[src/rtl/aoi_pipe.sv]
// aoi_pipe: two-stage valid/ready pipeline evaluating a per-bit AOI21/OAI21/AOI22/OAI22
// gate selected per transaction, with a saturating count of completed output handshakes.

// One result bit: mode[0] picks AND-OR-invert vs OR-AND-invert, mode[1] adds the d term.
module aoi_cell (
    input  logic [1:0] mode,
    input  logic       a,
    input  logic       b,
    input  logic       c,
    input  logic       d,
    output logic       y
);
    logic t_ab;
    logic t_cd;

    // first-level term pairs share the same gate type; the second level is its dual
    always_comb begin
        t_ab = mode[0] ? (a | b) : (a & b);
        t_cd = c;
        if (mode[1]) t_cd = mode[0] ? (c | d) : (c & d);
        y = mode[0] ? ~(t_ab & t_cd) : ~(t_ab | t_cd);
    end
endmodule

module aoi_pipe #(
    parameter int WIDTH = 8,
    parameter int CNT_W = 16
) (
    input  logic             clk,
    input  logic             rst,
    input  logic             in_valid,
    output logic             in_ready,
    input  logic [1:0]       mode,
    input  logic [WIDTH-1:0] a,
    input  logic [WIDTH-1:0] b,
    input  logic [WIDTH-1:0] c,
    input  logic [WIDTH-1:0] d,
    output logic             out_valid,
    input  logic             out_ready,
    output logic [WIDTH-1:0] y,
    output logic [1:0]       y_mode,
    input  logic             cnt_clr,
    output logic [CNT_W-1:0] ops_cnt
);
    localparam int STAGES = 2;

    typedef struct packed {
        logic [1:0]       mode;
        logic [WIDTH-1:0] a;
        logic [WIDTH-1:0] b;
        logic [WIDTH-1:0] c;
        logic [WIDTH-1:0] d;
    } req_t;

    typedef struct packed {
        logic [1:0]       mode;
        logic [WIDTH-1:0] y;
    } rsp_t;

    logic [STAGES:1]  vld_pipe;
    req_t             s1_q;
    rsp_t             s2_q;
    req_t             req;
    logic [WIDTH-1:0] y_comb;
    logic             s1_adv;
    logic             s2_adv;
    logic             out_hs;

    // a stage may load when it is empty or the stage after it is draining
    always_comb begin
        req      = '{mode: mode, a: a, b: b, c: c, d: d};
        s2_adv   = ~vld_pipe[2] | out_ready;
        s1_adv   = ~vld_pipe[1] | s2_adv;
        in_ready = s1_adv;
        out_hs   = vld_pipe[2] & out_ready;
    end

    genvar i;
    generate
        for (i = 0; i < WIDTH; i++) begin : g_lane
            aoi_cell u_cell (
                .mode (s1_q.mode),
                .a    (s1_q.a[i]),
                .b    (s1_q.b[i]),
                .c    (s1_q.c[i]),
                .d    (s1_q.d[i]),
                .y    (y_comb[i])
            );
        end
    endgenerate

    // pipeline registers; data only loads with a valid beat so y stays quiet over bubbles
    always_ff @(posedge clk) begin
        if (rst) begin
            vld_pipe <= '0;
            s1_q     <= '0;
            s2_q     <= '0;
        end else begin
            if (s1_adv) begin
                vld_pipe[1] <= in_valid;
                if (in_valid) s1_q <= req;
            end
            if (s2_adv) begin
                vld_pipe[2] <= vld_pipe[1];
                if (vld_pipe[1]) s2_q <= '{mode: s1_q.mode, y: y_comb};
            end
        end
    end

    // completed-handshake counter: clear beats a concurrent handshake, no wrap at the top
    always_ff @(posedge clk) begin
        if (rst || cnt_clr)
            ops_cnt <= '0;
        else if (out_hs && (ops_cnt != {CNT_W{1'b1}}))
            ops_cnt <= ops_cnt + CNT_W'(1);
    end

    always_comb begin
        out_valid = vld_pipe[2];
        y         = s2_q.y;
        y_mode    = s2_q.mode;
    end
endmodule

[config.mk]
export PLATFORM = ihp-sg13g2
export DESIGN_NAME = aoi_pipe
export DESIGN_NICKNAME = d
export VERILOG_FILES = /design/src/rtl/aoi_pipe.sv
export SDC_FILE = /design/constraint.sdc
export NUM_CORES = 1
export LEC_CHECK = 0
export ABC_AREA = 1
export BUFFER_PORTS_ARGS = -buffer_cell sg13g2_buf_2
export CORE_MARGIN = 25
export CORE_UTILIZATION = 29
export DETAILED_ROUTE_END_ITERATION = 6
export GPL_TIMING_DRIVEN = 0
export SLEW_MARGIN = 5
export SYNTH_ARGS = -nofsm -noshare
export SYNTH_HDL_FRONTEND = slang
export SYNTH_SLANG_ARGS = --single-unit
[constraint.sdc]
create_clock -name clk -period 1.9 [get_ports clk]
set_clock_uncertainty 0.1 [all_clocks]
set_input_delay 0.38 -clock clk [delete_from_list [all_inputs] [get_ports clk]]
set_output_delay 0.38 -clock clk [all_outputs]
set_load 0.1 [all_outputs]
After elaboration in Yosys (flattened, before gate mapping)
Cells that the tools add are included.
{ "word_totals": {"regBits": 62, "wordCells": 117} }
{ "classes": {"addsub": 1, "eq_ne": 1, "mux": 32, "n_bitwise": 69, "n_reduce_logical": 4} }
{ "ops": {"columns": ["operator", "n"], "rows": [
  ["$mux W1", 32],
  ["$or A1 B1 Y1", 26],
  ["$and A1 B1 Y1", 25],
  ["$not A1 Y1", 18],
  ["$add A16 B1 Y16 const B", 1],
  ["$ne A16 B16 Y1 const B", 1],
  ["$reduce_and A2 Y1", 2],
  ["$logic_and A1 B1 Y1", 1],
  ["$logic_or A1 B1 Y1", 1]
]} }

Longest topological paths before layout
Gate-level depths: netlist of the first run.
{ "logic_depth": {"depth_word": 6, "depth_mapped": 12, "depth_no_buf": 11} }

Hierarchy
A second synthesis of the first run with hierarchy kept.
{ "hier_totals": {"hier_cells": 409, "hier_area_um2": 5853.3} }
{ "modules_own_cells": {"columns": ["mod", "instances", "cells_per_inst", "area_each_um2"], "rows": [
  ["aoi_pipe", 1, 321, 5098.5],
  ["aoi_cell", 8, 11, 94.3]
]} }

Least setup slack after synthesis of the first run
Ideal clock, no wire load.
{ "synth_path": {"path_type": "flip-flop to flip-flop", "startpoint": "register vld_pipe[2] (netlist name)", "endpoint": "register vld_pipe[1] (netlist name)", "setup_time_ns": 0.141, "arrival_time_ns": 1.976, "required_ns": 1.659, "slack_ns": -0.316, "path_stages_with_launch": 7, "path_buffers": 3, "cell_sequence": "dfrbpq_1 -> nand3_1 -> nand2_1 -> buf_1 -> buf_1 -> buf_1 -> a21oi_1"} }
{ "synth_via": {"elab_chain_len": 3} }
{ "synth_rtl": {"columns": ["element", "line_no", "rtl"], "rows": [
  ["start: declaration", "60", "logic [STAGES:1] vld_pipe;"],
  ["$not A1 Y1", "72", "s2_adv = ~vld_pipe[2] | out_ready;"],
  ["$or A1 B1 Y1", "72", null],
  ["$or A1 B1 Y1", "73", "s1_adv = ~vld_pipe[1] | s2_adv;"],
  ["via in_ready", "32", "output logic in_ready,"]
]} }
The timed path passes the listed nets, and every way through them passes these cells.
A chain may end at the register's enable or synchronous reset.

Final worst setup path of the first run
{ "layout_path": {"startpoint": "register ops_cnt[0]", "endpoint": "register ops_cnt[10]"} }
{ "layout_via": {"elab_chain_len": 2, "elab_cells_between_ends": 3, "cone_classes": "1 x add/sub; 1 x eq/ne; 1 x reduce/logical"} }
{ "layout_rtl": {"columns": ["element", "line_no", "rtl"], "rows": [
  ["start: declaration", "43", "output logic [CNT_W-1:0] ops_cnt"],
  ["start signal: assignment", "115", "ops_cnt <= ops_cnt + CNT_W'(1);"],
  ["parallel branches: the longest is 2 deep, another holds $add A16 B1 Y16", null, null]
]} }
Parallel ways; which one is timed is not known.

==> summary.md, run 1 <==
| Metric | Value |
|---|---|
| Place WS | -63.4 ps |
| Clock Tree Root | buf_4 |
| Setup_tns | 0 ps |
| Post-synth top area cell | dfrbpq_1 |
| Via/cell ratio | 5.29 |
| IR Drop Worst-Case VDD | roughly 3.0 mV |
| Worst Setup Path Type | reg2reg |
| First-pass GRT wire length | 19800 µm |
| CP most frequent cell | nor3_2 |
| Rel. slew slack | 85.8% |
| Final Util | between 30% and 40% |
| Final hold violation count | 0 |
| Layout Area Growth over Synthesis | 31.8% |
| Tap cell count | 0 |
| Clock Latency Late Sink | 330 ps |
| TritonCTS Sinks | 62 |
| Design area | 7310 µm² |
| Cells after synthesis | 357 |
| Max_cap viols | 0 |
| Starting Density | 29.6% |
| Die area | between 30000 and 40000 µm² |
| WHS Endpoint | s1_q[1]$_SDFFE_PP0P_ |
| Post-DP HPWL | 10300 µm |
| Tmin final | 1740 ps |
| Most used DFF post-synth | dfrbpq_1 |
| Synthesized cell area | 5550 µm² |
| Violated checks | fanout limit |
| Final WS setup | 164 ps |
| Top-area cell type share of the netlist area | 54.7% |
| Max-fanout violation count | 1 |
| Top area cells in the synthesized netlist | dfrbpq_1, a21oi_1, o21ai_1 |
| Critical Path Fanout Max | 8 |
| Diodes inserted | 0 |
| CTS tree | built |
| CP required | 2000 ps |
| Worst hold path class | in2reg |
| Critical Path Start Type | flip-flop |
| CTS buffer count | 17 |
| Global placement routability congestion | 0.520 |
| Reg clk slew, reported paths | 30 ps |
| Total power | 3.25 mW |
| Critical Path End Type | flip-flop |
| Fin Hold WS | around 150 ps |
| Synth warn | 1 |
| Final layout net count | ~570 |
| Drt total wl | 13100 µm |
| Avg Cell Area, Syn | ~16 µm² |
| Setup violations, final | 0 |
| Die X-Extent | approximately 190 µm |
| Register-to-register setup slack | 160 ps |
| Synth cell types | 24 |
| Gr usage total | 4.99% |
| Initial antenna violation count | 0 |
| Number of cells on the worst reg-to-reg path | 12 |
| Vias in the first global route | 2964 |
| Yosys reg bits | 62 |
| Most frequent cells after synthesis | dfrbpq_1, a21oi_1, inv_1 |
| WHS Path Cells | 3 |
| Total gr overflow | 0 |
| Hold_sp | d[1] |
| Pwr/cell area | 445 nW/µm² |
| Worst setup path start | ops_cnt[0]$_SDFFE_PP0P_ |
| Avg WL per Cell | around 24 µm |
| Share of post-route cells with drive strength above 1 | 19.3% |
| Drt first pass iters | 4 |
| Die height | 188 µm |
| Slowest cell on crit path | dfrbpq_2 |
| Slew Viols, Final | 0 |
| Core footprint | about 19000 µm² |
| Most frequent cell after synthesis | dfrbpq_1 |
| Vias | approximately 2.9k |
| Slew @ Worst Pin | 357 ps |
| # port buffers | 66 |
| Layout Cells excl Fill | approximately 540 |
| Deepest clock path buffer count | 2 |
| Fmax achieved | 576 MHz |
| Post-Place Cell Area | slightly below 7000 µm² |
| Outcome | complete, but fails checks |
| P_leak | 747 nW |
| Row Count | 36 |
| WP data arrival | 1840 ps |
| Fill count | between 1k and 1.5k |
| Max incr delay on CP | 220 ps |
| Post-placement cell count | a little over 500 |
| Drt drc | 0 |
| Routed Antenna Nets | 0 |
| Sequential-to-total area share from yosys stat | a little over half |
| First DRT Iteration DRCs | 125 |
| Final period utilization | ~90% |
| Largest net degree at the start of global routing | 17 |
| H-tree depth | 4 |
| Worst R2R End | ops_cnt[10]$_SDFFE_PP0P_ |
| Io pins | 67 |
| Critical path, cell by cell | nand2_2, nor3_2, nand4_1, nor3_2, nand3_1, nor3_2, nand3_1, buf_4, nand2_2, buf_2, nand2_1, a21oi_1 |
| Worst reg2reg path startpoint | ops_cnt[0]$_SDFFE_PP0P_ |
layout by cell type (no fill, tap or decap), drive strengths merged, types with 28 or more instances in the layout:
cell | synthesis | layout
buf | 20 | 143
tiehi | 1 | 62
dfrbpq | 62 | 62
a21oi | 60 | 60
inv | 50 | 52
o21ai | 40 | 40
nand3 | 32 | 32
nor2 | 31 | 31
nand2 | 28 | 28
registers in the layout (all words and copies together), names as in the netlist:
name	cells
s1_q	34
vld_pipe	2
y_mode	2
ops_cnt	16
y	8
worst max path at each step:
stage	to	slack [ps]	cells after the start
floorplan	vld_pipe[1]$_SDFFE_PP0P_	10	7
global placement	ops_cnt[10]$_SDFFE_PP0P_	120	11
detailed placement	ops_cnt[0]$_SDFFE_PP0P_	-60	13
CTS	ops_cnt[0]$_SDFFE_PP0P_	30	13
global route	ops_cnt[14]$_SDFFE_PP0P_	-5	11
finish	ops_cnt[10]$_SDFFE_PP0P_	160	12
cell type report:
class	count	area (µm²)	area share, %
buffer	20	172	2.36
sequential	62	3050	41.7
clock buffer	30	486	6.65
multi-input combinational	224	2070	28.3
clock inverter	2	10.9	0.149
tie	62	450	6.15
inverter	50	274	3.75
timing repair buffer	93	804	11.0
worst max-delay path: cells and delay by family, from the launching register on:
family                 cells  cell delay [ps]
AND/OR/NAND/NOR            9              970
buffers and inverters      2              240
flip-flops                 1              220
AO/OA/AOI/OAI              1               70
cell families after synthesis:
kind of cell / count (synthesis) / synth area share, %
and+or+nand+nor: 103 / 15.7
buffers and inverters: 70 / 7.98
DFF: 62 / 54.7
other: 1 / 0.131
xor gates and xnor gates: 7 / 1.83
AOI/OAI and AO/OA: 114 / 19.6
timing repair:
action / in CTS / in global routing
setup buffers: 3 / 4
endpoints found under the setup margin: 9 / 14
hold buffers: 0 / 0
pin swaps: 3 / 4
gates resized for setup: 0 / 4
where the power goes:
group	internal [mW]	switching [mW]
logic	0.0763	0.197
registers	1.84	0.0178
clock network	0.713	0.402
total	2.63	0.617
routing by layer:
layer | share of wire [%] | global-route usage, % | vias to the layer above | wire length (µm)
Metal1 | - | - | 1554 | -
Metal3 | 46 | 8.22 | 38 | 5970
Metal2 | 53 | 12.1 | 1283 | 6960
Metal5 | 0 | 0 | - | 0
Metal4 | 0.97 | 0 | 0 | 127
Power figures use the tool's default switching activity.
==> inputs of run 2 (changes only) <==
Settings changed: SETUP_SLACK_MARGIN from default to 0.4.
==> run 2 against run 1 <==
The flow still finishes with violations (fanout limit). Sequential share of layout area decreased by 2.0 points. Non-clock buffer count increased by 21. Final area increased by 5.0%. Final cell count increased by 3.9%. Critical path type unchanged. Largest cell class unchanged.
==> summary.md, run 2 (same netlist as run 1, synthesis figures left out) <==
| Metric | Value |
|---|---|
| Outcome | complete, but fails checks |
| Violated checks | fanout limit |
| Fmax achieved | 588 MHz (+2.1%) |
| Commonest non-fill, non-tap cell in the layout | buf_2 |
| Routed Antenna Nets | 0 (unchanged) |
| WP data arrival | 1810 ps (-30 ps) |
| IR Drop Worst-Case VDD | 8.75 mV (+190%) |
| Die area | 35500 µm² (unchanged) |
| Die height | 188 µm (unchanged) |
| Gr usage total | 5.19% (+0.20 points) |
| Clock Tree Root | buf_4 |
| Max FFs per register | 34 (unchanged) |
| Largest net degree at the start of global routing | 17 (unchanged) |
| Critical Path Fanout Max | 8 (unchanged) |
| Hold_sp | d[6] |
| Global placement routability congestion | 0.508 (-2.2%) |
| Vias | 2957 (+2.9%) |
| Drt first pass iters | 4 (unchanged) |
| Vias in the first global route | 2981 (+0.57%) |
| Initial antenna violation count | 0 (unchanged) |
| Via/cell ratio | 5.24 (-0.98%) |
| First-pass GRT wire length | 20600 µm (+4.2%) |
| Share of post-route cells with drive strength above 1 | 24.3% (+5.0 points) |
| TritonCTS Sinks | 62 (unchanged) |
| Pwr/cell area | 425 nW/µm² (-4.4%) |
| WHS Path Cells | 3 (unchanged) |
| Setup_tns | 0 ps (unchanged) |
| First DRT Iteration DRCs | 129 (+3.2%) |
| RSZ-0062 raised after global routing | true |
| Core footprint | 18700 µm² (unchanged) |
| Hold_buf cts | 0 (unchanged) |
| Row Count | 36 (unchanged) |
| Diodes inserted | 0 (unchanged) |
| Final period utilization | 89.5% (-1.8 points) |
| Tmin final | 1700 ps (-34.9 ps) |
| H-tree depth | 4 (unchanged) |
| Final hold violation count | 0 (unchanged) |
| Most frequent cells in the layout | buf_2, tiehi, buf_1 |
| Fill count | 1219 (+1.8%) |
| Die X-Extent | 188 µm (unchanged) |
| Max-fanout violation count | 1 (unchanged) |
| Worst R2R End | ops_cnt[0]$_SDFFE_PP0P_ |
| Layout Area Growth over Synthesis | 38.4% |
| Slew Viols, Final | 0 (unchanged) |
| Slew @ Worst Pin | 226 ps (-131 ps) |
| Number of cells on the worst reg-to-reg path | 15 (+3) |
| Post-DP HPWL | 10500 µm (+2.0%) |
| CP required | 2010 ps (about the same) |
| Setup violations, final | 0 (unchanged) |
| Rel. slew slack | 91.0% (+5.2 points) |
| Worst Setup Path Type | reg2reg |
| CTS buffer count | 17 (unchanged) |
| Deepest clock path buffer count | 2 (unchanged) |
| Avg WL per Cell | 24.2 µm (+0.67%) |
| Worst hold path class | in2reg |
| Critical Path End Type | flip-flop |
| P_leak | 722 nW (-3.4%) |
| Starting Density | 29.6% (unchanged) |
| CTS tree | built |
| Total gr overflow | 0 (unchanged) |
| Drt total wl | 13700 µm (+4.6%) |
| Critical Path Start Type | flip-flop |
| Max_cap viols | 0 (unchanged) |
| Register-to-register setup slack | 200 ps (+30 ps) |
| # port buffers | 66 (unchanged) |
| Clock Latency Late Sink | 330 ps (about the same) |
| Worst reg2reg path startpoint | ops_cnt[2]$_SDFFE_PP0P_ |
| WHS Endpoint | s1_q[6]$_SDFFE_PP0P_ |
| Top reg by flops | s1_q |
| Drt drc | 0 (unchanged) |
| Io pins | 67 (unchanged) |
| Final Util | 41.0% (+2.0 points) |
| Tap cell count | 0 (unchanged) |
| Final layout net count | 590 (+3.7%) |
| Reg clk slew, reported paths | 30 ps (about the same) |
## run 2: how the worst max path moves through the flow
stage               cells past startpoint                        to                startpoint  slack (ps)
finish                                 15   ops_cnt[0]$_SDFFE_PP0P_   ops_cnt[2]$_SDFFE_PP0P_         200
global route                           15  ops_cnt[11]$_SDFFE_PP0P_   ops_cnt[2]$_SDFFE_PP0P_          60
CTS                                    15  ops_cnt[11]$_SDFFE_PP0P_   ops_cnt[1]$_SDFFE_PP0P_         180
detailed placement                     13   ops_cnt[0]$_SDFFE_PP0P_   ops_cnt[0]$_SDFFE_PP0P_         -80
global placement                       12   ops_cnt[0]$_SDFFE_PP0P_   ops_cnt[0]$_SDFFE_PP0P_         130
floorplan                               6     s1_q[10]$_SDFFE_PP0P_  vld_pipe[2]$_SDFFE_PP0P_          70
## run 2: layout make-up
type,instances,area (µm²),share of cell area [%]
tie cells,62,450,5.86
plain buffers,20,229,2.98
clock inverters,2,10.9,0.142
repair buffers,114,1050,13.6
flip-flops and latches,62,3050,39.7
multi-input cells,224,2130,27.7
inverters,50,285,3.71
clock buffers,30,486,6.33
## run 2: power by group
group	total, mW	internal [mW]	switching [mW]
registers	1.86	1.84	0.0177
logic	0.286	0.0867	0.200
clock network	1.12	0.713	0.403
total	3.26	2.64	0.620
## run 2: per-stage QoR
| step | hold slack [ps] | area [µm²] | std cells | power, mW | setup slack, ps |
|---|---|---|---|---|---|
| after floorplan | 170 | 6090 | 418 | 2.06 | 72.1 |
| after global placement | 183 | 6690 | 484 | 2.14 | 135 |
| after detailed placement | 188 | 6840 | 504 | 2.16 | -79.1 |
| after CTS | 140 | 7590 | 556 | 3.28 | 184 |
| after global routing | 128 | 7680 | 564 | 3.38 | 59.9 |
| final | 150 | 7680 | 564 | 3.26 | 199 |
## run 2: repair_timing
| action | 4_1_cts | 5_1_grt |
|---|---|---|
| endpoints found under the hold margin | 0 | 0 |
| setup buffers | 20 | 8 |
| setup endpoints to repair | 30 | 29 |
| pin swaps | 15 | 14 |
| resized for setup | 18 | 9 |
## run 2: routing by layer
metal	wire [µm]	GRT usage (%)	vias up
Metal1	-	-	1595
Metal2	7610	13.3	1301
Metal3	5710	7.99	61
Metal4	336	0.0371	0
Metal5	0	0	-
## run 2: worst max-delay path, stage by stage (launching register included)
cell and delay, ps:
dfrbpq_2 210, inv_4 30, nor3_2 110, nand4_1 120, buf_2 120, nor3_2 90
nand3_1 110, buf_1 100, nor3_2 90, nand3_1 90, buf_4 110, buf_8 80
buf_16 70, nand3_1 40, nand2_2 50, nor2_2 40
